$ cat config.mk
export PLATFORM = asap7
export DESIGN_NAME = calc_polar_from_xy_15
export DESIGN_NICKNAME = d
export VERILOG_FILES = /design/src/rtl/calc_polar_from_xy_15_pkg.sv /design/src/rtl/calc_polar_from_xy_15_trig_lut.sv /design/src/rtl/calc_polar_from_xy_15.sv
export SDC_FILE = /design/constraint.sdc
export NUM_CORES = 1
export LEC_CHECK = 0
export BUFFER_PORTS_ARGS = -buffer_cell BUFx2_ASAP7_75t_R
export CAP_MARGIN = 20
export CORE_MARGIN = 1
export CORE_UTILIZATION = 45
export CORNER = WC
export DETAILED_ROUTE_END_ITERATION = 7
export PLACE_DENSITY = 0.63
export SYNTH_ARGS = -nofsm -noshare
export SYNTH_HDL_FRONTEND = slang
export SYNTH_SLANG_ARGS = --single-unit
$ cat constraint.sdc
# times in ps, capacitances in fF
create_clock -name clock -period 2240 [get_ports clock]
set_clock_uncertainty 10 [all_clocks]
set_input_delay 112 -clock clock [delete_from_list [all_inputs] [get_ports clock]]
set_output_delay 112 -clock clock [all_outputs]
set_load 0.5 [all_outputs]
$ cat src/rtl/calc_polar_from_xy_15_pkg.sv
// Shared constants for the polar/Cartesian conversion blocks: angle grid,
// fixed-point scaling, FSM encodings and r_theta field positions.
package polar_consts;

  localparam int unsigned ANGLE_STEPS = 13;
  localparam int unsigned TRIG_SHIFT  = 8;

  localparam int unsigned XY_W   = 12;
  localparam int unsigned TRIG_W = 10;
  localparam int unsigned P_W    = 24;
  localparam int unsigned IDX_W  = 4;

  localparam int unsigned R_LSB  = 0;
  localparam int unsigned R_MSB  = 7;
  localparam int unsigned TH_LSB = 8;
  localparam int unsigned TH_MSB = 11;

  typedef enum logic [1:0] {
    ST_IDLE   = 2'd0,
    ST_SEARCH = 2'd1,
    ST_DONE   = 2'd2
  } state_e;

  // Scale a projection back to radius units and clamp to [0, rmax].
  function automatic logic [7:0] sat_r(input logic signed [P_W-1:0] p,
                                       input int unsigned            shift,
                                       input logic signed [P_W-1:0] rmax);
    logic signed [P_W-1:0] s;
    s = p >>> shift;
    if (s < 0)
      sat_r = '0;
    else if (s > rmax)
      sat_r = rmax[7:0];
    else
      sat_r = s[7:0];
  endfunction

endpackage

$ cat src/rtl/calc_polar_from_xy_15_trig_lut.sv
// 15-degree cos/sin table, scaled by 256, for idx 0..12 (0..180 degrees).
module trig_lut_15
  import polar_consts::*;
(
  input  logic        [IDX_W-1:0]  idx_i,
  output logic signed [TRIG_W-1:0] cos_o,
  output logic signed [TRIG_W-1:0] sin_o
);

  always_comb begin
    cos_o = '0;
    sin_o = '0;
    unique case (idx_i)
      4'd0:  begin cos_o =  10'sd256; sin_o =  10'sd0;   end
      4'd1:  begin cos_o =  10'sd247; sin_o =  10'sd66;  end
      4'd2:  begin cos_o =  10'sd222; sin_o =  10'sd128; end
      4'd3:  begin cos_o =  10'sd181; sin_o =  10'sd181; end
      4'd4:  begin cos_o =  10'sd128; sin_o =  10'sd222; end
      4'd5:  begin cos_o =  10'sd66;  sin_o =  10'sd247; end
      4'd6:  begin cos_o =  10'sd0;   sin_o =  10'sd256; end
      4'd7:  begin cos_o = -10'sd66;  sin_o =  10'sd247; end
      4'd8:  begin cos_o = -10'sd128; sin_o =  10'sd222; end
      4'd9:  begin cos_o = -10'sd181; sin_o =  10'sd181; end
      4'd10: begin cos_o = -10'sd222; sin_o =  10'sd128; end
      4'd11: begin cos_o = -10'sd247; sin_o =  10'sd66;  end
      4'd12: begin cos_o = -10'sd256; sin_o =  10'sd0;   end
      default: begin cos_o = '0; sin_o = '0; end
    endcase
  end

endmodule

$ cat src/rtl/calc_polar_from_xy_15.sv
// Cartesian (x, y>=0) to packed {theta_idx, r} by a 13-step search for the
// 15-degree angle that maximises x*cos + y*sin.
module calc_polar_from_xy_15
  import polar_consts::*;
#(
  parameter int unsigned COS_SCALE_SHIFT = 8,
  parameter int unsigned R_MAX           = 255
)(
  input  logic               clock,
  input  logic               reset,
  input  logic               start,
  input  logic signed [11:0] x,
  input  logic signed [11:0] y,
  output logic               busy,
  output logic               done,
  output logic        [11:0] r_theta
);

  localparam logic [IDX_W-1:0]      LAST_IDX = IDX_W'(ANGLE_STEPS - 1);
  localparam logic signed [P_W-1:0] R_MAX_P  = P_W'(R_MAX);
  localparam logic signed [P_W-1:0] P_MIN    = {1'b1, {(P_W-1){1'b0}}};

  state_e                    state_q, state_d;
  logic signed [XY_W-1:0]    x_q, x_d;
  logic signed [XY_W-1:0]    y_q, y_d;
  logic        [IDX_W-1:0]   idx_q, idx_d;
  logic signed [P_W-1:0]     best_p_q, best_p_d;
  logic        [IDX_W-1:0]   best_idx_q, best_idx_d;
  logic        [11:0]        r_theta_q, r_theta_d;
  logic                      busy_q, busy_d;
  logic                      done_q, done_d;

  logic signed [TRIG_W-1:0]  cos_w, sin_w;
  logic signed [P_W-1:0]     x_ext, y_ext, cos_ext, sin_ext, p;

  trig_lut_15 u_trig (
    .idx_i (idx_q),
    .cos_o (cos_w),
    .sin_o (sin_w)
  );

  // Operands widened to the projection width; the true sum always fits.
  assign x_ext   = {{(P_W-XY_W){x_q[XY_W-1]}}, x_q};
  assign y_ext   = {{(P_W-XY_W){y_q[XY_W-1]}}, y_q};
  assign cos_ext = {{(P_W-TRIG_W){cos_w[TRIG_W-1]}}, cos_w};
  assign sin_ext = {{(P_W-TRIG_W){sin_w[TRIG_W-1]}}, sin_w};
  assign p       = x_ext * cos_ext + y_ext * sin_ext;

  always_comb begin
    state_d    = state_q;
    x_d        = x_q;
    y_d        = y_q;
    idx_d      = idx_q;
    best_p_d   = best_p_q;
    best_idx_d = best_idx_q;
    r_theta_d  = r_theta_q;
    busy_d     = busy_q;
    done_d     = 1'b0;
    unique case (state_q)
      ST_IDLE: begin
        if (start) begin
          x_d        = x;
          y_d        = y[XY_W-1] ? '0 : y;
          idx_d      = '0;
          best_p_d   = P_MIN;
          best_idx_d = '0;
          busy_d     = 1'b1;
          state_d    = ST_SEARCH;
        end
      end
      ST_SEARCH: begin
        if (p > best_p_q) begin
          best_p_d   = p;
          best_idx_d = idx_q;
        end
        idx_d = idx_q + 4'd1;
        // Result is formed from the post-compare best so it lands with done.
        if (idx_q == LAST_IDX) begin
          r_theta_d[TH_MSB:TH_LSB] = best_idx_d;
          r_theta_d[R_MSB:R_LSB]   = sat_r(best_p_d, COS_SCALE_SHIFT, R_MAX_P);
          done_d                   = 1'b1;
          state_d                  = ST_DONE;
        end
      end
      ST_DONE: begin
        busy_d  = 1'b0;
        state_d = ST_IDLE;
      end
      default: begin
        busy_d  = 1'b0;
        state_d = ST_IDLE;
      end
    endcase
  end

  always_ff @(posedge clock) begin
    if (reset) begin
      state_q    <= ST_IDLE;
      x_q        <= '0;
      y_q        <= '0;
      idx_q      <= '0;
      best_p_q   <= '0;
      best_idx_q <= '0;
      r_theta_q  <= '0;
      busy_q     <= 1'b0;
      done_q     <= 1'b0;
    end else begin
      state_q    <= state_d;
      x_q        <= x_d;
      y_q        <= y_d;
      idx_q      <= idx_d;
      best_p_q   <= best_p_d;
      best_idx_q <= best_idx_d;
      r_theta_q  <= r_theta_d;
      busy_q     <= busy_d;
      done_q     <= done_d;
    end
  end

  assign busy    = busy_q;
  assign done    = done_q;
  assign r_theta = r_theta_q;

endmodule
$ cat asap7_excerpts/config.mk
# Excerpt of asap7/config.mk
# The design's config.mk overrides what is set with ?=.
export DONT_USE_CELLS          = *x1p*_ASAP7* *xp*_ASAP7*
export DONT_USE_CELLS          += SDF* ICG*
export PLACE_DENSITY ?= 0.60
export MIN_ROUTING_LAYER       ?= M2
export MIN_CLK_ROUTING_LAYER   ?= M4
export MAX_ROUTING_LAYER       ?= M7
$ cat asap7_excerpts/tech.lef
# Excerpt of asap7/lef/asap7_tech_1x_201209.lef
LAYER M1
  TYPE ROUTING ;
  DIRECTION VERTICAL ;
  PITCH 0.036 ;
  WIDTH 0.018 ;
END M1
LAYER M2
  TYPE ROUTING ;
  DIRECTION HORIZONTAL ;
  WIDTH 0.018 ;
  PITCH 0.045 0.036 ;
END M2
LAYER M3
  TYPE ROUTING ;
  DIRECTION VERTICAL ;
  PITCH 0.036 ;
  WIDTH 0.018 ;
END M3
LAYER M4
  TYPE ROUTING ;
  DIRECTION HORIZONTAL ;
  PITCH 0.048 ;
  WIDTH 0.024 ;
END M4
LAYER M5
  TYPE ROUTING ;
  DIRECTION VERTICAL ;
  PITCH 0.048 ;
  WIDTH 0.024 ;
END M5
LAYER M6
  TYPE ROUTING ;
  DIRECTION HORIZONTAL ;
  PITCH 0.064 ;
  WIDTH 0.032 ;
END M6
LAYER M7
  TYPE ROUTING ;
  DIRECTION VERTICAL ;
  PITCH 0.064 ;
  WIDTH 0.032 ;
  TYPE ROUTING ;
  DIRECTION VERTICAL ;
END M7
# Excerpt of asap7/lef/asap7sc7p5t_28_R_1x_220121a.lef
SITE asap7sc7p5t
  CLASS CORE ;
  SIZE 0.054 BY 0.270 ;
END asap7sc7p5t
$ cat asap7_excerpts/setRC.tcl
# Excerpt of asap7/setRC.tcl
# Resistance in kohm and capacitance in fF, per um of wire. Final timing uses extracted values instead.
set_layer_rc -layer M2 -resistance 4.62311E-02 -capacitance 1.84542E-01
set_layer_rc -layer M3 -resistance 3.63251E-02 -capacitance 1.53955E-01
set_layer_rc -layer M4 -resistance 2.03083E-02 -capacitance 1.89434E-01
set_layer_rc -layer M5 -resistance 1.93005E-02 -capacitance 1.71593E-01
set_layer_rc -layer M6 -resistance 1.18619E-02 -capacitance 1.76146E-01
set_layer_rc -layer M7 -resistance 1.25311E-02 -capacitance 1.47030E-01
set_wire_rc -signal -resistance 3.23151E-02 -capacitance 1.73323E-01
set_wire_rc -clock -resistance 5.13971E-02 -capacitance 1.44549E-01
$ cat asap7_excerpts/cells.lib
/* Excerpt of the cell library that the flow read, with its values unchanged. It holds, for a
   selection of cell families, the type with the most instances after synthesis of the first run. It
   also covers part of the worst setup path after synthesis of the first run. Delay tables are given
   for some arcs of that path, cut to the rows and columns near its slews and loads. Of an arc's
   conditions, only those that set its delay on the path are kept. Further tables are examples, with
   their first few index points only. All files have the units and conditions of the first. Other
   cells, attributes and tables are omitted. */
/* asap7/lib/NLDM/asap7sc7p5t_AO_RVT_SS_nldm_211120.lib.gz */
library (asap7sc7p5t_AO_RVT_SS_nldm_211120) {
  delay_model : table_lookup;
  capacitive_load_unit (1,ff);
  leakage_power_unit : "1pW";
  time_unit : "1ps";
  voltage_unit : "1V";
  nom_temperature : 100;
  nom_voltage : 0.63;
  operating_conditions (PVT_0P63V_100C) {
    process : 1;
    temperature : 100;
    voltage : 0.63;
  }
  lu_table_template (delay_template_7x7_x1) {
    variable_1 : input_net_transition;
    variable_2 : total_output_net_capacitance;
  }
  cell (AO222x2_ASAP7_75t_R) {
    area : 0.17496;
    pin (Y) {
      direction : output;
      function : "(A1 * A2) + (B1 * B2) + (C1 * C2)";
      max_capacitance : 92.16;
      timing () {
        related_pin : "B2";
        timing_sense : positive_unate;
        timing_type : combinational;
        when : "(A1 * !A2 * B1 * C1 * !C2)";
        cell_fall (delay_template_7x7_x1) {
          index_1 ("10, 20");
          index_2 ("1.44, 2.88, 5.76");
          values ( \
            "65.4876, 72.4278, 83.2046", \
            "67.8333, 74.7474, 85.5302" \
          );
        }
      }
    }
    pin (A1) {
      direction : input;
      capacitance : 0.505873;
      rise_capacitance : 0.501948;
      fall_capacitance : 0.505873;
    }
    pin (A2) {
      direction : input;
      capacitance : 0.476042;
      rise_capacitance : 0.476042;
      fall_capacitance : 0.475;
    }
    pin (B1) {
      direction : input;
      capacitance : 0.502801;
      rise_capacitance : 0.49837;
      fall_capacitance : 0.502801;
    }
    pin (B2) {
      direction : input;
      capacitance : 0.460242;
      rise_capacitance : 0.460242;
      fall_capacitance : 0.458465;
    }
    pin (C1) {
      direction : input;
      capacitance : 0.547447;
      rise_capacitance : 0.547447;
      fall_capacitance : 0.546457;
    }
    pin (C2) {
      direction : input;
      capacitance : 0.504078;
      rise_capacitance : 0.504078;
      fall_capacitance : 0.498613;
    }
  }
}
/* asap7/lib/NLDM/asap7sc7p5t_INVBUF_RVT_SS_nldm_220122.lib.gz */
library (asap7sc7p5t_INVBUF_RVT_SS_nldm_211120) {
  lu_table_template (delay_template_7x7_x1) {
    variable_1 : input_net_transition;
    variable_2 : total_output_net_capacitance;
  }
  cell (BUFx2_ASAP7_75t_R) {
    area : 0.0729;
    leakage_power () {
      value : 1885.9;
    }
    pin (Y) {
      direction : output;
      function : "A";
      max_capacitance : 92.16;
      timing () {
        related_pin : "A";
        timing_sense : positive_unate;
        timing_type : combinational;
        cell_fall (delay_template_7x7_x1) {
          index_1 ("20, 40, 80, 160");
          index_2 ("5.76, 11.52");
          values ( \
            "45.5072, 60.0092", \
            "52.5143, 66.8659", \
            "64.2226, 78.8034", \
            "79.6918, 94.6481" \
          );
        }
      }
    }
    pin (A) {
      direction : input;
      capacitance : 0.5065;
      rise_capacitance : 0.5065;
      fall_capacitance : 0.506375;
    }
  }
  cell (INVx1_ASAP7_75t_R) {
    area : 0.04374;
    leakage_power () {
      value : 707.158;
    }
    pin (Y) {
      direction : output;
      function : "!A";
      max_capacitance : 46.08;
    }
    pin (A) {
      direction : input;
      capacitance : 0.578766;
      rise_capacitance : 0.578766;
      fall_capacitance : 0.578112;
    }
  }
}
/* asap7/lib/NLDM/asap7sc7p5t_OA_RVT_SS_nldm_211120.lib.gz */
library (asap7sc7p5t_OA_RVT_SS_nldm_211120) {
  lu_table_template (delay_template_7x7_x1) {
    variable_1 : input_net_transition;
    variable_2 : total_output_net_capacitance;
  }
  cell (OA211x2_ASAP7_75t_R) {
    area : 0.11664;
    pin (Y) {
      direction : output;
      function : "(A1 * B * C) + (A2 * B * C)";
      max_capacitance : 92.16;
      timing () {
        related_pin : "A1";
        timing_sense : positive_unate;
        timing_type : combinational;
        cell_fall (delay_template_7x7_x1) {
          index_1 ("20, 40, 80");
          index_2 ("1.44, 2.88, 5.76");
          values ( \
            "52.2261, 58.3237, 67.9616", \
            "56.8861, 62.9885, 72.6912", \
            "65.9658, 72.1268, 81.8807" \
          );
        }
      }
    }
    pin (A1) {
      direction : input;
      capacitance : 0.452518;
      rise_capacitance : 0.450054;
      fall_capacitance : 0.452518;
    }
    pin (A2) {
      direction : input;
      capacitance : 0.481403;
      rise_capacitance : 0.481403;
      fall_capacitance : 0.480953;
    }
    pin (B) {
      direction : input;
      capacitance : 0.364942;
      rise_capacitance : 0.364942;
      fall_capacitance : 0.359935;
    }
    pin (C) {
      direction : input;
      capacitance : 0.375156;
      rise_capacitance : 0.375156;
      fall_capacitance : 0.368269;
    }
  }
}
/* asap7/lib/NLDM/asap7sc7p5t_SIMPLE_RVT_SS_nldm_211120.lib.gz */
library (asap7sc7p5t_SIMPLE_RVT_SS_nldm_211120) {
  lu_table_template (delay_template_7x7_x1) {
    variable_1 : input_net_transition;
    variable_2 : total_output_net_capacitance;
  }
  power_lut_template (power_template_7x7_x1) {
    variable_1 : input_transition_time;
    variable_2 : total_output_net_capacitance;
  }
  cell (FAx1_ASAP7_75t_R) {
    area : 0.20412;
    leakage_power () {
      value : 2874.07;
    }
    pin (CON) {
      direction : output;
      function : "(!A * !B) + (!A * !CI) + (!B * !CI)";
      max_capacitance : 46.08;
      timing () {
        related_pin : "B";
        timing_sense : negative_unate;
        timing_type : combinational;
        when : "(!A * CI)";
        cell_rise (delay_template_7x7_x1) {
          index_1 ("40, 80");
          index_2 ("1.44, 2.88, 5.76");
          values ( \
            "50.8346, 69.5097, 106.348", \
            "63.4268, 82.0602, 118.709" \
          );
        }
      }
      internal_power () {
        related_pin : "CI";
        when : "(!A * B)";
        rise_power (power_template_7x7_x1) {
          index_1 ("5, 10");
          index_2 ("0.72, 1.44");
          values ( \
            "0.164031, 0.164615", \
            "0.163031, 0.16404" \
          );
        }
      }
    }
    pin (SN) {
      direction : output;
      function : "(A * B * !CI) + (A * !B * CI) + (!A * B * CI) + (!A * !B * !CI)";
      max_capacitance : 46.08;
    }
    pin (A) {
      direction : input;
      capacitance : 1.68142;
      rise_capacitance : 1.68142;
      fall_capacitance : 1.67812;
    }
    pin (B) {
      direction : input;
      capacitance : 1.83977;
      rise_capacitance : 1.83875;
      fall_capacitance : 1.83977;
    }
    pin (CI) {
      direction : input;
      capacitance : 1.3961;
      rise_capacitance : 1.3915;
      fall_capacitance : 1.3961;
    }
  }
  cell (NOR2x1_ASAP7_75t_R) {
    area : 0.08748;
    leakage_power () {
      value : 1352.53;
    }
    pin (Y) {
      direction : output;
      function : "(!A * !B)";
      max_capacitance : 46.08;
    }
    pin (A) {
      direction : input;
      capacitance : 0.940205;
      rise_capacitance : 0.913092;
      fall_capacitance : 0.940205;
    }
    pin (B) {
      direction : input;
      capacitance : 0.955654;
      rise_capacitance : 0.955654;
      fall_capacitance : 0.953931;
    }
  }
  cell (NOR2x2_ASAP7_75t_R) {
    area : 0.1458;
    pin (Y) {
      direction : output;
      function : "(!A * !B)";
      max_capacitance : 92.16;
      timing () {
        related_pin : "B";
        timing_sense : negative_unate;
        timing_type : combinational;
        cell_fall (delay_template_7x7_x1) {
          index_1 ("20, 40, 80, 160");
          index_2 ("1.44, 2.88");
          values ( \
            "15.6109, 19.4243", \
            "20.764, 25.9905", \
            "28.0662, 35.3628", \
            "38.5984, 48.7032" \
          );
        }
      }
    }
    pin (A) {
      direction : input;
      capacitance : 1.81013;
      rise_capacitance : 1.75854;
      fall_capacitance : 1.81013;
    }
    pin (B) {
      direction : input;
      capacitance : 1.92722;
      rise_capacitance : 1.92722;
      fall_capacitance : 1.9247;
    }
  }
}
# Word level (Yosys, flattened, before mapping)
# Memories as Yosys holds them, arrays and structs flattened. A register that Yosys moved wholly into a read port is not among the register bits.
# Cells that the tools add are included.
dict set report totals {
  register_bits 71
  rom_bits 304
  input_bits 27
  out_inout_bits 14
  word_cells 52
  mem_count 1
}
dict set report op_classes {
  add_sub_neg 2
  n_mul 2
  n_lt_le_gt_ge 3
  n_eq_ne 5
  mux 19
  n_bitwise 1
  n_reduce_logical 9
}
# memory depth width read_ports rd_ports_with_merged_regs write_ports line_no
set mem_list {}
lappend mem_list {{(no name shown)} 16 19 1 1 0 calc_polar_from_xy_15_trig_lut.sv:13} ;# unique case (idx_i)
# op count
set ops {}
lappend ops {{2-to-1 mux 24 bit} 3}
lappend ops {{one-hot mux 24 bit (2 select lines)} 1}
lappend ops {{multiplier 12 x 10 -> 22 bit} 2}
lappend ops {{> comparator 23 x 24 -> 1 bit} 1}
lappend ops {{adder 22 x 22 -> 23 bit} 1}
lappend ops {{> comparator 16 x 9 -> 1 bit, second input constant} 1}
lappend ops {{< comparator 16 x 1 -> 1 bit, second input constant} 1}
lappend ops {{2-to-1 mux 4 bit} 4}
lappend ops {{2-to-1 mux 8 bit} 2}
lappend ops {{one-hot mux 4 bit (2 select lines)} 2}
lappend ops {{2-to-1 mux 11 bit} 1}
lappend ops {{AND reduction 2 bit} 5}
lappend ops {{inequality test 2 bit, second input constant} 3}
lappend ops {{adder 4 x 1 -> 4 bit, second input constant} 1}
lappend ops {{equality test 4 bit, second input constant} 1}
lappend ops {{2-to-1 mux 2 bit} 2}
lappend ops {{one-hot mux 2 bit (2 select lines)} 1}
lappend ops {{AND reduction 3 bit} 1}
lappend ops {{equality test 2 x 1 -> 1 bit, second input constant} 1}
lappend ops {{logical NOT 2 bit} 1}
lappend ops {{2-to-1 mux 1 bit} 2}
lappend ops {{one-hot mux 1 bit (2 select lines)} 1}
lappend ops {{nonzero test 2 bit} 1}
lappend ops {{OR reduction 2 bit} 1}
lappend ops {{NOT 1 bit} 1}

# Longest topological paths before layout
# Gate-level depths: netlist of the first run.
dict set report logic_depth {
  ltp_word 8
  depth_mapped 37
  depth_no_buf 32
}

# Cells and area by module
# A second synthesis of the first run with hierarchy kept.
dict set report hier_totals {
  hier_cells 1695
  area_unflattened_um2 189.511
}
# mod instances cells_each area_each_um2 seq_area_each_um2
set modules_own_cells {}
lappend modules_own_cells {calc_polar_from_xy_15 1 1644 184.641 20.704}
lappend modules_own_cells {trig_lut_15 1 51 4.870 0.000}

# Worst setup path after synthesis of the first run
# OpenSTA, ideal clock, no wires.
dict set report synth_path {
  kind {reg-to-reg}
  start {register u_trig.cos_o[3] (netlist name)}
  end {register r_theta_q[5] (netlist: r_theta[5])}
  setup_ps 7.9
  arrival_ps 1777.5
  required_ps 2222.1
  setup_slack_ps 444.6
  path_stages_with_launch 32
  path_buffers 5
  period_less_slack_ps 1795.4
  cell_sequence {DFFHQNx1 > BUFx2 > BUFx2 > BUFx2 > OR2x2 > MAJx2 > NOR2x1 > FAx1 > FAx1 > FAx1 > INVx1 > FAx1 > INVx1 > FAx1 > INVx1 > FAx1 > OA21x2 > OA211x2 > BUFx6f > OR4x1 > OA211x2 > AO32x1 > AO222x2 > OA21x2 > OA21x2 > OAI22x1 > NOR2x2 > OR4x1 > AO22x1 > OR4x1 > OA211x2 > BUFx6f}
}
dict set report synth_between {
  elab_chain_cells 8
  elab_cells_between_ends 9
  cone_classes {add/sub (1); mul (1); order compare (3); mux (4)}
}
# item line_no
set synth_lines {}
lappend synth_lines {{multiplier 12 x 10 -> 22 bit (*)} calc_polar_from_xy_15.sv:47} ;# assign p = x_ext * cos_ext + y_ext * sin_ext;
lappend synth_lines {{adder 22 x 22 -> 23 bit (*)} calc_polar_from_xy_15.sv:47}
lappend synth_lines {{> comparator 23 x 24 -> 1 bit} calc_polar_from_xy_15.sv:72} ;# if (p > best_p_q) begin
lappend synth_lines {{2-to-1 mux 24 bit (*)} calc_polar_from_xy_15.sv:72}
lappend synth_lines {{2-to-1 mux 24 bit (*)} calc_polar_from_xy_15.sv:59} ;# unique case (state_q)
lappend synth_lines {{> comparator 16 x 9 -> 1 bit} calc_polar_from_xy_15_pkg.sv:32} ;# else if (s > rmax)
lappend synth_lines {{2-to-1 mux 8 bit} calc_polar_from_xy_15_pkg.sv:32}
lappend synth_lines {{2-to-1 mux 8 bit (*)} calc_polar_from_xy_15_pkg.sv:30} ;# if (s < 0)
lappend synth_lines {{to (signal assigned)} calc_polar_from_xy_15.sv:114} ;# r_theta_q <= r_theta_d;
lappend synth_lines {{to (decl)} calc_polar_from_xy_15.sv:29} ;# logic [11:0] r_theta_q, r_theta_d;
# Every way passes the cells marked *; elsewhere a longest branch is shown, timed or not. The select of a mux whose other input is x is not followed.
# A chain may end at the register's enable or synchronous reset.

# Worst setup path in the final report of the first run
dict set report layout_path {
  start {register u_trig.cos_o[3] (netlist name)}
  end {register best_p_q[5]}
}
dict set report layout_between {
  elab_chain_cells 5
  elab_cells_between_ends 8
  cone_classes {add/sub (1); mul (1); order compare (1); eq/ne (1); mux (3); reduce/logical (1)}
}
# item line_no
set layout_lines {}
lappend layout_lines {{multiplier 12 x 10 -> 22 bit (*)} calc_polar_from_xy_15.sv:47}
lappend layout_lines {{adder 22 x 22 -> 23 bit (*)} calc_polar_from_xy_15.sv:47}
lappend layout_lines {{> comparator 23 x 24 -> 1 bit / 2-to-1 mux 24 bit (equally long branches)} calc_polar_from_xy_15.sv:72}
lappend layout_lines {{inequality test 2 bit (no line) / 2-to-1 mux 24 bit (equally long branches)} n/a}
lappend layout_lines {{AND reduction 3 bit (no line) / one-hot mux 24 bit (2 select lines) (equally long branches)} n/a}
lappend layout_lines {{to (signal assigned)} calc_polar_from_xy_15.sv:112} ;# best_p_q <= best_p_d;
lappend layout_lines {{to (decl)} calc_polar_from_xy_15.sv:27} ;# logic signed [P_W-1:0] best_p_q, best_p_d;
# Marks and branches as above.

# Cells and area after synthesis of the first run, for the excerpt's cell types
# cell count total_area_um2
set synth_cell_usage {}
lappend synth_cell_usage {INVx1 357 15.615}
lappend synth_cell_usage {FAx1 178 36.333}
lappend synth_cell_usage {NOR2x1 158 13.822}
lappend synth_cell_usage {BUFx2 117 8.529}
lappend synth_cell_usage {OA211x2 38 4.432}
lappend synth_cell_usage {AO222x2 1 0.175}
lappend synth_cell_usage {NOR2x2 1 0.146}
lappend synth_cell_usage {{types not in the excerpt (33)} 882 115.459}
lappend synth_cell_usage {{all cells} 1732 194.512}

# Slew, load and delay along the worst setup path after synthesis of the first run
# OpenSTA, ideal clock, no wires.
dict set report synth_path_start {
  kind {reg-to-reg}
  launch_clk_at_ps 0.0
}
# cell pins edge_in_out in_slew_ps load_fF cell_delay_ps out_arrival_ps
set synth_arcs {}
lappend synth_arcs {DFFHQNx1 CLK->QN rise->fall 0.0 0.51 64.7 64.7}
lappend synth_arcs {BUFx2 A->Y fall->fall 27.8 5.96 48.7 113.4}
lappend synth_arcs {BUFx2 A->Y fall->fall 36.6 6.73 53.7 167.1}
lappend synth_arcs {BUFx2 A->Y fall->fall 40.4 5.82 52.8 219.9}
lappend synth_arcs {OR2x2 B->Y fall->fall 36.0 1.78 45.0 264.9}
lappend synth_arcs {MAJx2 C->Y fall->fall 19.5 0.95 43.6 308.5}
lappend synth_arcs {NOR2x1 B->Y fall->rise 16.7 1.68 21.8 330.4}
lappend synth_arcs {FAx1 A->SN rise->fall 35.0 1.84 100.3 430.7}
lappend synth_arcs {FAx1 B->CON fall->rise 69.1 1.68 63.1 493.8}
lappend synth_arcs {FAx1 CON->SN rise->fall 87.0 1.40 41.2 535.0}
lappend synth_arcs {FAx1 CI->CON fall->rise 67.2 0.58 43.5 578.4}
lappend synth_arcs {FAx1 CON->SN rise->fall 63.1 0.58 27.2 605.6}
lappend synth_arcs {{[10 not listed]} n/a n/a n/a n/a n/a n/a}
lappend synth_arcs {OA211x2 C->Y fall->fall 19.6 1.44 60.1 1256.3}
lappend synth_arcs {AO32x1 A1->Y fall->fall 24.5 0.46 43.1 1299.4}
lappend synth_arcs {AO222x2 B2->Y fall->fall 16.1 0.51 62.5 1361.9}
lappend synth_arcs {OA21x2 A1->Y fall->fall 20.5 0.54 36.7 1398.6}
lappend synth_arcs {OA21x2 A2->Y fall->fall 13.4 1.92 40.2 1438.8}
lappend synth_arcs {OAI22x1 B1->Y fall->rise 20.2 3.46 39.0 1477.8}
lappend synth_arcs {NOR2x2 B->Y rise->fall 67.1 2.45 30.3 1508.1}
lappend synth_arcs {OR4x1 D->Y fall->fall 30.6 0.75 61.6 1569.8}
lappend synth_arcs {AO22x1 B1->Y fall->fall 23.1 0.52 41.1 1610.8}
lappend synth_arcs {OR4x1 D->Y fall->fall 15.9 3.86 81.1 1691.9}
lappend synth_arcs {OA211x2 A1->Y fall->fall 53.4 1.12 58.6 1750.5}
lappend synth_arcs {BUFx6f A->Y fall->fall 22.9 0.52 27.0 1777.5}
dict set report synth_path_end {
  arrival_ps 1777.5
  required_ps 2222.1
  setup_slack_ps 444.6
}

==> results of run 1 <==
-- worst max-delay path, delay by kind of cell (launching register included) --
kind            cells  cell delay [ps]
fa+ha+maj           8              581
flops               1              187
compound gates     12              586
simple gates        6              362
xor+xnor            1               48
buf+inv             5              206
-- per-stage QoR --
stage	cells	hold WS [ps]	power, µW
after global placement	1811	76.98	200.1
after detailed placement	1811	74.85	200.7
final	1827	47.25	230.6
after global routing	1827	37.89	240.0
after CTS	1827	41.46	231.1
after floorplan	1732	72.47	188.9
-- Yosys cell counts, drive strengths merged (4+ instances only) --
library cell / number
INV: 357
FA: 178
NOR2: 159
BUF: 129
XNOR2: 113
OR2: 111
DFFHQN: 86
AND2: 76
AO21: 63
AND3: 60
XOR2: 56
OA21: 49
MAJ: 40
OA211: 38
OR3: 35
NAND2: 34
OAI21: 23
AOI21: 22
OR4: 22
AO32: 19
AND4: 10
AO221: 8
AO22: 8
OAI22: 7
OA22: 5
NOR3: 4
-- per-layer routing --
metal / up-vias / part of all wire [%]
M7: - / 0
M6: 0 / 0
M5: 0 / 1.6
M4: 50 / 7.2
M3: 621 / 53
M2: 7536 / 39
M1: 4836 / -
-- worst max path at each step --
stage / startpoint / endpoint / slack (ps) / depth (start not counted)
2_1_floorplan: u_trig.cos_o[3]$_DFF_P_ / r_theta[5]$_SDFFE_PP0P_ / 445 / 31
3_3_place_gp: u_trig.cos_o[3]$_DFF_P_ / best_p_q[4]$_SDFFE_PP0P_ / 277 / 32
3_5_place_dp: u_trig.cos_o[3]$_DFF_P_ / best_p_q[4]$_SDFFE_PP0P_ / 244 / 32
4_1_cts: u_trig.cos_o[3]$_DFF_P_ / best_p_q[3]$_SDFFE_PP0P_ / 230 / 32
5_1_grt: u_trig.cos_o[3]$_DFF_P_ / best_p_q[5]$_SDFFE_PP0P_ / 135 / 32
6_report: u_trig.cos_o[3]$_DFF_P_ / best_p_q[5]$_SDFFE_PP0P_ / 218 / 32
-- flip-flops by register name, indices dropped and copies added, names as in the netlist --
signal,cells
state_q,2
idx_q,4
x_q,12
best_idx_q,4
y_q,11
r_theta,12
u_trig.cos_o,9
u_trig.sin_o,6
busy,1
best_p_q,24
done,1
-- power by group --
part           switching (µW)  internal, µW
clock                    16.4          14.5
combinational            76.7          72.5
sequential               7.11          40.8
total                     100           128
-- cell type report --
type | count | area share (%)
multi-input cells | 1160 | 73.27
flip-flops and latches | 86 | 12.77
inverters | 357 | 7.956
well taps | 152 | 2.256
repair buffers | 56 | 2.078
clock buffers | 11 | 0.9129
clock inverters | 5 | 0.7570
-- cells by family after synthesis --
family	count (synthesis)	share of synthesized area [%]
DFF	86	12.89
and+or+nand+nor	519	23.96
buffers and inverters	486	13.10
AOI/OAI and AO/OA	254	14.71
adders and majority gates	218	21.38
xor gates and xnor gates	169	13.96
==> impl_metrics.xml, run 1 <==
<?xml version="1.0" encoding="UTF-8"?>
<metrics>
  <group name="critical_path">
    <metric name="r2r_end" unit="">best_p_q[5]$_SDFFE_PP0P_</metric>
    <metric name="critical_path.startpoint_type" unit="">register</metric>
    <metric name="arrival" unit="ps">2096</metric>
    <metric name="worstPathMaxFanout" unit="">26</metric>
    <metric name="worst_path_required_time" unit="ps">2314</metric>
    <metric name="reg2reg_depth" unit="">32</metric>
    <metric name="reg2reg_slack" unit="ps">218</metric>
    <metric name="crit_slowest_cell" unit="">DFFHQNx1</metric>
    <metric name="worstReg2RegStart" unit="">u_trig.cos_o[3]$_DFF_P_</metric>
    <metric name="worst_setup_path_end_kind" unit="">register</metric>
    <metric name="worstSetupPathType" unit="">reg2reg</metric>
    <metric name="crit_path_frequent_cell" unit="">FAx1</metric>
    <metric name="timing.critical_path.slowest_cell_delay" unit="ps">187</metric>
  </group>
  <group name="clock_tree">
    <metric name="post_cts.repair.setup_buffers" unit="">0</metric>
    <metric name="tritoncts" unit="">built</metric>
    <metric name="clock_pin_transition_on_the_worst_setup_and_hold_timing_paths" unit="ps">51</metric>
    <metric name="clock_path_buffers" unit="">2</metric>
    <metric name="clkSinkCount" unit="">86</metric>
    <metric name="post_cts_sizing" unit="">0</metric>
    <metric name="cts-buffers-inserted" unit="">9</metric>
    <metric name="clock_tree.htree_level_count" unit="">3</metric>
    <metric name="cts_root_buffer" unit="">BUFx4</metric>
    <metric name="clk-insertion-delay-late" unit="ps">106</metric>
    <metric name="cts-hold-fix-buffers" unit="">0</metric>
  </group>
  <group name="worst_hold_path">
    <metric name="type_of_the_worst_min_delay_path" unit="">in2reg</metric>
    <metric name="worstHoldEndpoint" unit="">y_q[4]$_SDFFE_PP0P_</metric>
    <metric name="whs_path_depth" unit="">3</metric>
    <metric name="timing.hold.worst.start" unit="">y[4]</metric>
  </group>
  <group name="synth">
    <metric name="synth.top_cell.area_share" unit="%">18.68</metric>
    <metric name="postSynthCellCount" unit="">1732</metric>
    <metric name="ys_ff_latch" unit="">86</metric>
    <metric name="synthTopCellsByArea" unit="">FAx1, DFFHQNx1, XNOR2x2, INVx1, NOR2x1</metric>
    <metric name="synthFlopType" unit="">DFFHQNx1</metric>
    <metric name="synth.distinct_cells" unit="">40</metric>
    <metric name="synth.net_count" unit="">1937</metric>
    <metric name="synth.yosys.seq_area_share" unit="%">12.89</metric>
    <metric name="yosysTopAreaCell" unit="">FAx1</metric>
    <metric name="synth.yosys.warnings" unit="">1</metric>
    <metric name="synth_area_per_cell" unit="µm²">0.1123</metric>
    <metric name="syn-cell-area" unit="µm²">194.5</metric>
    <metric name="async_reset_ff_share" unit="%">0</metric>
  </group>
  <group name="global_route">
    <metric name="grt_first_pass_wirelength" unit="µm">6250</metric>
    <metric name="grt_pass1_vias" unit="">12200</metric>
    <metric name="grt_use_total" unit="%">9.425</metric>
    <metric name="grt_max_degree" unit="">37</metric>
    <metric name="grt_util_m4" unit="%">1.148</metric>
    <metric name="grt_remaining_overflow" unit="">0</metric>
    <metric name="groute.layer.m3.usage" unit="%">19.90</metric>
    <metric name="use_m2" unit="%">22.80</metric>
    <metric name="busiest_layer" unit="">M2</metric>
  </group>
  <group name="floorplan">
    <metric name="core-area" unit="µm²">425.5</metric>
    <metric name="die_width" unit="µm">22.79</metric>
    <metric name="initial_core_util" unit="%">45.71</metric>
    <metric name="ioPinCount" unit="">41</metric>
    <metric name="die_h" unit="µm">22.79</metric>
    <metric name="std_cell_rows" unit="">76</metric>
    <metric name="design.die.area" unit="µm²">519.4</metric>
  </group>
  <group name="finish">
    <metric name="insertedDiodeCount" unit="">0</metric>
    <metric name="ff_latch_area" unit="µm²">25.08</metric>
    <metric name="final_cell_mix" unit="">INVx1, FAx1, NOR2x1, OR2x2, XNOR2x2</metric>
    <metric name="fill_cells" unit="">2211</metric>
    <metric name="post_route_cells_drive_above_1_share" unit="%">33.79</metric>
    <metric name="num-nets-final" unit="">1875</metric>
    <metric name="layout_commonest_cell" unit="">INVx1</metric>
    <metric name="areaGrowthSynthToFinish" unit="%">0.9969</metric>
    <metric name="post-route-cell-area" unit="µm²">196.5</metric>
    <metric name="multiInputGateArea" unit="µm²">143.9</metric>
    <metric name="final_design_utilization" unit="%">46.17</metric>
  </group>
  <group name="detailed_routing">
    <metric name="drt-wirelength-per-cell" unit="µm">2.125</metric>
    <metric name="wl_m4" unit="µm">280</metric>
    <metric name="drt-initial-drc-count" unit="">275</metric>
    <metric name="wl_m2" unit="µm">1497</metric>
    <metric name="m3RoutedLength" unit="µm">2040</metric>
    <metric name="detail_route.vias_per_cell" unit="">7.139</metric>
    <metric name="detail_route.drc_violations" unit="">0</metric>
    <metric name="postRouteWirelength" unit="µm">3882</metric>
    <metric name="number_of_detailed_routing_iterations_run_before_antenna_repair" unit="">4</metric>
    <metric name="detailroute.via_count" unit="">13040</metric>
    <metric name="final_antenna_net_count" unit="">0</metric>
  </group>
  <group name="sta">
    <metric name="hold_violations" unit="">0</metric>
    <metric name="worstMarginPinSlew" unit="ps">280.0</metric>
    <metric name="final-setup-viol-count" unit="">0</metric>
    <metric name="fin_crit_sh" unit="%">90.25</metric>
    <metric name="min_cycle_time_layout" unit="ps">2022</metric>
    <metric name="max_freq" unit="GHz">0.4946</metric>
    <metric name="setup-tns-final" unit="ps">0</metric>
    <metric name="worst_slew_margin_rel" unit="%">12.51</metric>
    <metric name="post-route-worst-setup-slack" unit="ps">218.3</metric>
    <metric name="maxSlewViolCount" unit="">0</metric>
    <metric name="grt_setup_unrepaired" unit="">false</metric>
  </group>
  <group name="flow_run">
    <metric name="maxCapViolations" unit="">0</metric>
  </group>
  <group name="placement">
    <metric name="dp_worst_setup_slack" unit="ps">244.3</metric>
    <metric name="io_buffer_count" unit="">40</metric>
    <metric name="place.detailed.hpwl" unit="µm">3191</metric>
    <metric name="place.gp.congestion" unit="">0.6034</metric>
    <metric name="post_dp_cell_area" unit="µm²">193.2</metric>
  </group>
  <group name="outcome">
    <metric name="outcome" unit="">finished clean</metric>
  </group>
  <group name="power">
    <metric name="p_per_area" unit="nW/µm²">1174</metric>
    <metric name="static-leakage-power" unit="µW">2.466</metric>
    <metric name="vdd_ir_drop_max" unit="V">0.0007419</metric>
  </group>
</metrics>
Note: power is estimated with default switching activity, not from simulation.
==> run 2, diff against run 1 <==
--- a/config.mk
+++ b/config.mk
@@ -5,6 +5,7 @@
 export SDC_FILE = /design/constraint.sdc
 export NUM_CORES = 1
 export LEC_CHECK = 0
+export ABC_AREA = 1
 export BUFFER_PORTS_ARGS = -buffer_cell BUFx2_ASAP7_75t_R
 export CAP_MARGIN = 20
 export CORE_MARGIN = 1
==> run 2 against run 1 <==
Against the previous run: clock power grew 8.7%; first-iteration DRC count increased by 11%; non-clock buffer count is 8 lower; maximum frequency is 4.2% higher; sequential share of layout area down 0.072 points; combinational power barely moved; synthesized area fell by 0.35%; via count down 2.9%; design area grew 0.56%; die area shrank 0.32%.
==> impl_metrics.xml, run 2 <==
<?xml version="1.0" encoding="UTF-8"?>
<metrics>
  <group name="sta">
    <metric name="hold-worst-slack" unit="ps">24.18</metric>
    <metric name="min_cycle_time_layout" unit="ps">1939</metric>
    <metric name="setup-tns-final" unit="ps">0</metric>
    <metric name="max_freq" unit="GHz">0.5156</metric>
    <metric name="final-setup-viol-count" unit="">0</metric>
    <metric name="fin_crit_sh" unit="%">86.58</metric>
    <metric name="worstMarginPinSlew" unit="ps">258.5</metric>
    <metric name="grt_setup_unrepaired" unit="">false</metric>
    <metric name="worst_slew_margin_rel" unit="%">19.21</metric>
    <metric name="hold_violations" unit="">0</metric>
    <metric name="maxSlewViolCount" unit="">0</metric>
  </group>
  <group name="clock_tree">
    <metric name="clk-insertion-delay-late" unit="ps">106</metric>
    <metric name="clock_path_buffers" unit="">2</metric>
    <metric name="post_cts.repair.setup_buffers" unit="">0</metric>
    <metric name="cts-hold-fix-buffers" unit="">0</metric>
    <metric name="cts-buffers-inserted" unit="">9</metric>
    <metric name="post_cts_sizing" unit="">0</metric>
    <metric name="clkSinkCount" unit="">86</metric>
    <metric name="cts_root_buffer" unit="">BUFx4</metric>
    <metric name="clock_tree.htree_level_count" unit="">3</metric>
    <metric name="clock_pin_transition_on_the_worst_setup_and_hold_timing_paths" unit="ps">49</metric>
    <metric name="tritoncts" unit="">built</metric>
  </group>
  <group name="power">
    <metric name="switching_share" unit="%">47.58</metric>
    <metric name="internal_portion_of_total_power" unit="µW">119.7</metric>
    <metric name="switching_component_of_the_power" unit="µW">110.8</metric>
    <metric name="pwr-share-comb" unit="%">65.2</metric>
    <metric name="p_per_area" unit="nW/µm²">1179</metric>
    <metric name="power.clock.fraction" unit="%">14.5</metric>
    <metric name="share_seq_of_total_power" unit="%">20.3</metric>
    <metric name="static-leakage-power" unit="µW">2.398</metric>
    <metric name="vdd_ir_drop_max" unit="V">0.0009359</metric>
  </group>
  <group name="synth">
    <metric name="yosys.area_share.simple" unit="%">26.28</metric>
    <metric name="synth.distinct_cells" unit="">39</metric>
    <metric name="synth.cells.most_frequent" unit="">INVx1, NOR2x1, FAx1, XOR2x2, NAND2x1</metric>
    <metric name="area_share_of_xor_xnor_cells_in_the_synthesized_design" unit="%">12.83</metric>
    <metric name="synth.yosys.warnings" unit="">1</metric>
    <metric name="syn-cell-area" unit="µm²">193.8</metric>
    <metric name="yosysTopAreaCell" unit="">FAx1</metric>
    <metric name="synth.net_count" unit="">1988</metric>
    <metric name="synthTopCellsByArea" unit="">FAx1, DFFHQNx1, NOR2x1, INVx1, XOR2x2</metric>
    <metric name="synth.top_cell.area_share" unit="%">18.75</metric>
    <metric name="synthFlopType" unit="">DFFHQNx1</metric>
    <metric name="ys_ff_latch" unit="">86</metric>
    <metric name="synth-adder-area-share" unit="%">19.22</metric>
    <metric name="combinational_family_with_the_most_area_after_synthesis" unit="">simple AND/OR/NAND/NOR gates</metric>
    <metric name="synth_area_per_cell" unit="µm²">0.1087</metric>
    <metric name="synth.yosys.seq_area_share" unit="%">12.94</metric>
    <metric name="postSynthCellCount" unit="">1783</metric>
    <metric name="post_synthesis_compound_gate_area_fraction" unit="%">15.09</metric>
    <metric name="async_reset_ff_share" unit="%">0</metric>
    <metric name="synth.most_common_cell" unit="">INVx1</metric>
  </group>
  <group name="floorplan">
    <metric name="initial_core_util" unit="%">45.67</metric>
    <metric name="ioPinCount" unit="">41</metric>
    <metric name="die_width" unit="µm">22.75</metric>
    <metric name="std_cell_rows" unit="">76</metric>
    <metric name="core-area" unit="µm²">424.4</metric>
    <metric name="design.die.area" unit="µm²">517.7</metric>
    <metric name="die_h" unit="µm">22.75</metric>
  </group>
  <group name="detailed_routing">
    <metric name="detail_route.vias_per_cell" unit="">6.638</metric>
    <metric name="detail_route.drc_violations" unit="">0</metric>
    <metric name="postRouteWirelength" unit="µm">3791</metric>
    <metric name="number_of_detailed_routing_iterations_run_before_antenna_repair" unit="">4</metric>
    <metric name="drt-initial-drc-count" unit="">305</metric>
    <metric name="detailroute.via_count" unit="">12670</metric>
    <metric name="drt-wirelength-per-cell" unit="µm">1.987</metric>
    <metric name="final_antenna_net_count" unit="">0</metric>
  </group>
  <group name="critical_path">
    <metric name="crit_slowest_cell" unit="">DFFHQNx1</metric>
    <metric name="worst_path_required_time" unit="ps">2311</metric>
    <metric name="worst_setup_path_end_kind" unit="">register</metric>
    <metric name="reg2reg_depth" unit="">37</metric>
    <metric name="worstReg2RegStart" unit="">u_trig.cos_o[7]$_DFF_P_</metric>
    <metric name="critical_path.startpoint_type" unit="">register</metric>
    <metric name="arrival" unit="ps">2010</metric>
    <metric name="worstPathMaxFanout" unit="">21</metric>
    <metric name="worstSetupPathType" unit="">reg2reg</metric>
    <metric name="r2r_end" unit="">r_theta[0]$_SDFFE_PP0P_</metric>
    <metric name="timing.critical_path.slowest_cell_delay" unit="ps">163</metric>
    <metric name="reg2reg_slack" unit="ps">301</metric>
  </group>
  <group name="global_route">
    <metric name="grt_first_pass_wirelength" unit="µm">6181</metric>
    <metric name="grt_use_total" unit="%">9.380</metric>
    <metric name="grt_remaining_overflow" unit="">0</metric>
    <metric name="grt_max_degree" unit="">34</metric>
    <metric name="grt_pass1_vias" unit="">12230</metric>
  </group>
  <group name="finish">
    <metric name="final_design_utilization" unit="%">46.55</metric>
    <metric name="areaGrowthSynthToFinish" unit="%">1.925</metric>
    <metric name="post_route_cells_drive_above_1_share" unit="%">23.06</metric>
    <metric name="insertedDiodeCount" unit="">0</metric>
    <metric name="registers.top_by_ff_count" unit="">best_p_q</metric>
    <metric name="final_cell_mix" unit="">INVx1, NOR2x1, FAx1, XOR2x2, NAND2x1</metric>
    <metric name="layout_commonest_cell" unit="">INVx1</metric>
    <metric name="flip_flop_count_of_the_largest_register_after_layout" unit="">24</metric>
    <metric name="num-nets-final" unit="">1956</metric>
  </group>
  <group name="worst_hold_path">
    <metric name="type_of_the_worst_min_delay_path" unit="">in2reg</metric>
    <metric name="whs_path_depth" unit="">2</metric>
    <metric name="timing.hold.worst.start" unit="">x[3]</metric>
    <metric name="worstHoldEndpoint" unit="">x_q[3]$_SDFFE_PP0P_</metric>
  </group>
  <group name="flow_run">
    <metric name="maxCapViolations" unit="">0</metric>
  </group>
  <group name="placement">
    <metric name="place.detailed.hpwl" unit="µm">3258</metric>
    <metric name="io_buffer_count" unit="">40</metric>
    <metric name="place.gp.congestion" unit="">0.5925</metric>
  </group>
  <group name="outcome">
    <metric name="outcome" unit="">finished clean</metric>
  </group>
</metrics>
-- run 2: worst max-delay path by stage --
stage / endpoint / slack [ps] / from / cells past startpoint
after floorplan: r_theta[0]$_SDFFE_PP0P_ / 577 / u_trig.cos_o[4]$_SDFF_PP0_ / 36
after global placement: r_theta[0]$_SDFFE_PP0P_ / 339 / u_trig.cos_o[7]$_DFF_P_ / 37
after detailed placement: r_theta[0]$_SDFFE_PP0P_ / 316 / u_trig.cos_o[7]$_DFF_P_ / 37
after CTS: r_theta[0]$_SDFFE_PP0P_ / 299 / u_trig.cos_o[7]$_DFF_P_ / 37
after global routing: r_theta[2]$_SDFFE_PP0P_ / 203 / u_trig.cos_o[7]$_DFF_P_ / 37
final: r_theta[0]$_SDFFE_PP0P_ / 301 / u_trig.cos_o[7]$_DFF_P_ / 37
-- run 2: layer usage --
layer | up-vias | wire length [µm] | track usage, %
M2 | 7206 | 1434 | 22.15
M1 | 4818 | - | -
M6 | 0 | 0 | 0
M5 | 2 | 51 | 1.399
M4 | 52 | 319 | 1.938
M7 | - | 0 | 0
M3 | 587 | 1984 | 19.87
-- run 2: area by class of cell --
class	instances	area [µm²]
Multi-Input combinational cell	1170	142.3
Fill cell	2272	226.8
Tap cell	152	4.432
Clock inverter	2	0.4228
Clock buffer	14	2.552
Inverter	436	19.27
Sequential cell	86	25.08
Timing Repair Buffer	48	3.499
-- run 2: kinds of logic (layout without fill, tap and decap cells) --
| logic type | Yosys count | in the layout |
|---|---|---|
| compound gates | 277 | 277 |
| fa+ha+maj | 185 | 185 |
| simple gates | 553 | 553 |
| flops | 86 | 86 |
| buf+inv | 527 | 500 |
| xor+xnor | 155 | 155 |
-- run 2: worst max-delay path, delay by kind of cell, from the launching register on --
family                     cells  cell delay, ps
AOI/OAI and AO/OA              8             278
buffers and inverters          8             373
and+or+nand+nor               14             498
adders and majority gates      7             582
DFF                            1             163
-- run 2: metrics by stage --
step / power (µW) / cells / area, µm² / setup slack [ps]
after floorplan: 190.1 / 1783 / 193.8 / 576.8
after global placement: 200.2 / 1892 / 194.6 / 339.0
after detailed placement: 201.4 / 1892 / 194.6 / 316.2
after CTS: 234.5 / 1908 / 197.6 / 299.2
after global routing: 243.9 / 1908 / 197.6 / 202.7
final: 232.9 / 1908 / 197.6 / 300.5
-- run 2: power groups by stage --
| stage | Combinational (µW) | Sequential (µW) | Clock (µW) |
|---|---|---|---|
| final | 152 | 47.4 | 33.7 |
| after global routing | 161 | 47.7 | 35.5 |
| after CTS | 153 | 47.3 | 34.4 |
| after detailed placement | 153 | 48.8 | 0 |
| after global placement | 151 | 48.9 | 0 |
| after floorplan | 146 | 44.0 | 0 |
==> run 3, diff against run 2 <==
==> constraint.sdc (replaced) <==
# times in ps, capacitances in fF
create_clock -name clock -period 2350 [get_ports clock]
set_clock_uncertainty 10 [all_clocks]
set_input_delay 117.5 -clock clock [delete_from_list [all_inputs] [get_ports clock]]
set_output_delay 117.5 -clock clock [all_outputs]
set_load 0.5 [all_outputs]
==> run 3 against run 2 <==
Against the previous run: clock-buffer cell count shrank 2; worst setup slack improved by 110 ps; design area is 0.35% lower; cell count stayed put; maximum frequency up 0.14%; critical path depth shrank 2; power fell by 7.3%; hold slack better by 5.7 ps.
==> impl_metrics.xml, run 3 (synthesis results as in run 2) <==
<?xml version="1.0" encoding="UTF-8"?>
<metrics>
  <group name="detailed_routing">
    <metric name="wl_m2" unit="µm">1447</metric>
    <metric name="detailroute.via_count" unit="">12540</metric>
    <metric name="final_antenna_net_count" unit="">0</metric>
    <metric name="drt-wirelength-per-cell" unit="µm">1.972</metric>
    <metric name="m3RoutedLength" unit="µm">1974</metric>
    <metric name="detail_route.vias_per_cell" unit="">6.574</metric>
    <metric name="drt-initial-drc-count" unit="">287</metric>
    <metric name="wl_m4" unit="µm">291</metric>
    <metric name="number_of_detailed_routing_iterations_run_before_antenna_repair" unit="">4</metric>
    <metric name="detail_route.drc_violations" unit="">0</metric>
    <metric name="postRouteWirelength" unit="µm">3763</metric>
  </group>
  <group name="sta">
    <metric name="worst_slew_margin_rel" unit="%">18.09</metric>
    <metric name="final-setup-viol-count" unit="">0</metric>
    <metric name="grt_setup_unrepaired" unit="">false</metric>
    <metric name="hold-worst-slack" unit="ps">29.83</metric>
    <metric name="fin_crit_sh" unit="%">82.42</metric>
    <metric name="worstMarginPinSlew" unit="ps">262.1</metric>
    <metric name="maxSlewViolCount" unit="">0</metric>
    <metric name="max_freq" unit="GHz">0.5163</metric>
    <metric name="setup-tns-final" unit="ps">0</metric>
    <metric name="min_cycle_time_layout" unit="ps">1937</metric>
    <metric name="hold_violations" unit="">0</metric>
  </group>
  <group name="finish">
    <metric name="final_cell_mix" unit="">INVx1, NOR2x1, FAx1, XOR2x2, NAND2x1</metric>
    <metric name="insertedDiodeCount" unit="">0</metric>
    <metric name="fin_cells" unit="">1908</metric>
    <metric name="flip_flop_count_of_the_largest_register_after_layout" unit="">24</metric>
    <metric name="num-nets-final" unit="">1956</metric>
    <metric name="layout_commonest_cell" unit="">INVx1</metric>
    <metric name="fill_cells" unit="">2269</metric>
    <metric name="areaGrowthSynthToFinish" unit="%">1.564</metric>
    <metric name="post_route_cells_drive_above_1_share" unit="%">23.06</metric>
    <metric name="registers.top_by_ff_count" unit="">best_p_q</metric>
  </group>
  <group name="critical_path">
    <metric name="crit_path_end" unit="">r_theta[0]$_SDFFE_PP0P_</metric>
    <metric name="critical_path.n_buffers_inverters" unit="">9</metric>
    <metric name="critical_path.startpoint_type" unit="">register</metric>
    <metric name="r2r_end" unit="">r_theta[0]$_SDFFE_PP0P_</metric>
    <metric name="arrival" unit="ps">2007</metric>
    <metric name="reg2reg_depth" unit="">35</metric>
    <metric name="timing.critical_path.max_delay_family" unit="">adder cells</metric>
    <metric name="crit_path_frequent_cell" unit="">INVx1</metric>
    <metric name="worst_path_required_time" unit="ps">2420</metric>
    <metric name="reg2reg_slack" unit="ps">413</metric>
    <metric name="worstReg2RegStart" unit="">u_trig.sin_o[4]$_DFF_P_</metric>
    <metric name="crit_path_start" unit="">u_trig.sin_o[4]$_DFF_P_</metric>
    <metric name="crit_slowest_cell" unit="">DFFHQNx1</metric>
    <metric name="worstSetupPathType" unit="">reg2reg</metric>
    <metric name="worst_setup_path_end_kind" unit="">register</metric>
    <metric name="worstPathMaxFanout" unit="">21</metric>
    <metric name="timing.critical_path.slowest_cell_delay" unit="ps">158</metric>
    <metric name="worst-path-stages" unit="">35</metric>
  </group>
  <group name="clock_tree">
    <metric name="post_cts.repair.setup_buffers" unit="">0</metric>
    <metric name="clock_path_buffers" unit="">2</metric>
    <metric name="clkSinkCount" unit="">86</metric>
    <metric name="clock_tree.htree_level_count" unit="">3</metric>
    <metric name="tritoncts" unit="">built</metric>
    <metric name="post_cts_sizing" unit="">0</metric>
    <metric name="clk-insertion-delay-late" unit="ps">106</metric>
    <metric name="cts-buffers-inserted" unit="">9</metric>
    <metric name="clock_pin_transition_on_the_worst_setup_and_hold_timing_paths" unit="ps">49</metric>
    <metric name="cts_root_buffer" unit="">BUFx4</metric>
    <metric name="cts-hold-fix-buffers" unit="">0</metric>
  </group>
  <group name="floorplan">
    <metric name="ioPinCount" unit="">41</metric>
    <metric name="core-area" unit="µm²">424.4</metric>
    <metric name="std_cell_rows" unit="">76</metric>
    <metric name="die_h" unit="µm">22.75</metric>
    <metric name="design.die.area" unit="µm²">517.7</metric>
    <metric name="die_width" unit="µm">22.75</metric>
    <metric name="initial_core_util" unit="%">45.67</metric>
  </group>
  <group name="placement">
    <metric name="place.detailed.hpwl" unit="µm">3274</metric>
    <metric name="dp.cells" unit="">1892</metric>
    <metric name="place.gp.congestion" unit="">0.5813</metric>
    <metric name="io_buffer_count" unit="">40</metric>
  </group>
  <group name="power">
    <metric name="static-leakage-power" unit="µW">2.381</metric>
    <metric name="power" unit="µW">215.8</metric>
    <metric name="p_per_area" unit="nW/µm²">1096</metric>
    <metric name="vdd_ir_drop_max" unit="V">0.0005694</metric>
  </group>
  <group name="outcome">
    <metric name="outcome" unit="">finished clean</metric>
  </group>
  <group name="global_route">
    <metric name="grt_first_pass_wirelength" unit="µm">6136</metric>
    <metric name="grt_max_degree" unit="">34</metric>
    <metric name="grt_remaining_overflow" unit="">0</metric>
    <metric name="grt_pass1_vias" unit="">12180</metric>
    <metric name="grt_use_total" unit="%">9.318</metric>
  </group>
  <group name="worst_hold_path">
    <metric name="type_of_the_worst_min_delay_path" unit="">in2reg</metric>
    <metric name="whs_path_depth" unit="">2</metric>
  </group>
  <group name="flow_run">
    <metric name="maxCapViolations" unit="">0</metric>
  </group>
</metrics>
==> run 3: cell types whose count changed in the layout (fill, tap and decap cells not counted) <==
cell	change
INVx3	+1
BUFx24	-2
INVx5	+1
==> run 3: where the power goes <==
part	leakage, µW	total, µW	internal [µW]	switching, µW
clock network	0.0374	25.6	11.6	13.9
registers	0.228	45.0	38.1	6.63
logic	2.11	145	58.1	85.1
total	2.38	216	108	106
==> run 3: how the worst min path moves through the flow <==
| stage | start | endpoint | slack (ps) |
|---|---|---|---|
| after floorplan | r_theta[0]$_SDFFE_PP0P_ | r_theta[0]$_SDFFE_PP0P_ | 85 |
| after global placement | r_theta[0]$_SDFFE_PP0P_ | r_theta[0]$_SDFFE_PP0P_ | 88 |
| after detailed placement | r_theta[5]$_SDFFE_PP0P_ | r_theta[5]$_SDFFE_PP0P_ | 88 |
| after CTS | x[3] | x_q[3]$_SDFFE_PP0P_ | 21 |
| after global routing | x[3] | x_q[3]$_SDFFE_PP0P_ | 16 |
| final | x[3] | x_q[3]$_SDFFE_PP0P_ | 30 |
==> run 3: layer usage <==
layer | track usage [%] | part of all wire, %
M2 | 21.51 | 38
M3 | 20.15 | 52
M4 | 1.787 | 7.7
M5 | 1.541 | 1.4
M6 | 0 | 0
M7 | 0 | 0
==> run 3: layout make-up <==
type / instances / area [µm²] / share of cell area [%]
clock inverter: 4 / 0.5978 / 0.3037
sequential: 86 / 25.08 / 12.74
inverter: 436 / 19.27 / 9.791
tap: 152 / 4.432 / 2.252
timing repair buffer: 48 / 3.499 / 1.778
multi-input combinational: 1170 / 142.3 / 72.29
clock buffer: 12 / 1.677 / 0.8517
==> run 3: stage by stage <==
stage / utilization (%) / instance area, µm² / worst slack [ps]
after floorplan: - / 193.8 / 686.8
after global placement: 45.85 / 194.6 / 460.0
after detailed placement: 45.85 / 194.6 / 429.5
after CTS: 46.39 / 196.9 / 417.4
after global routing: 46.39 / 196.9 / 320.2
final: 46.39 / 196.9 / 413.2
==> run 3: worst register-to-register path: cells and delay by family, from the launching register on <==
kind,cells,stage delay [ps]
buffers and inverters,9,389
DFF,1,158
adders and majority gates,7,596
xor gates and xnor gates,3,197
and+or+nand+nor,9,330
AOI/OAI and AO/OA,7,233
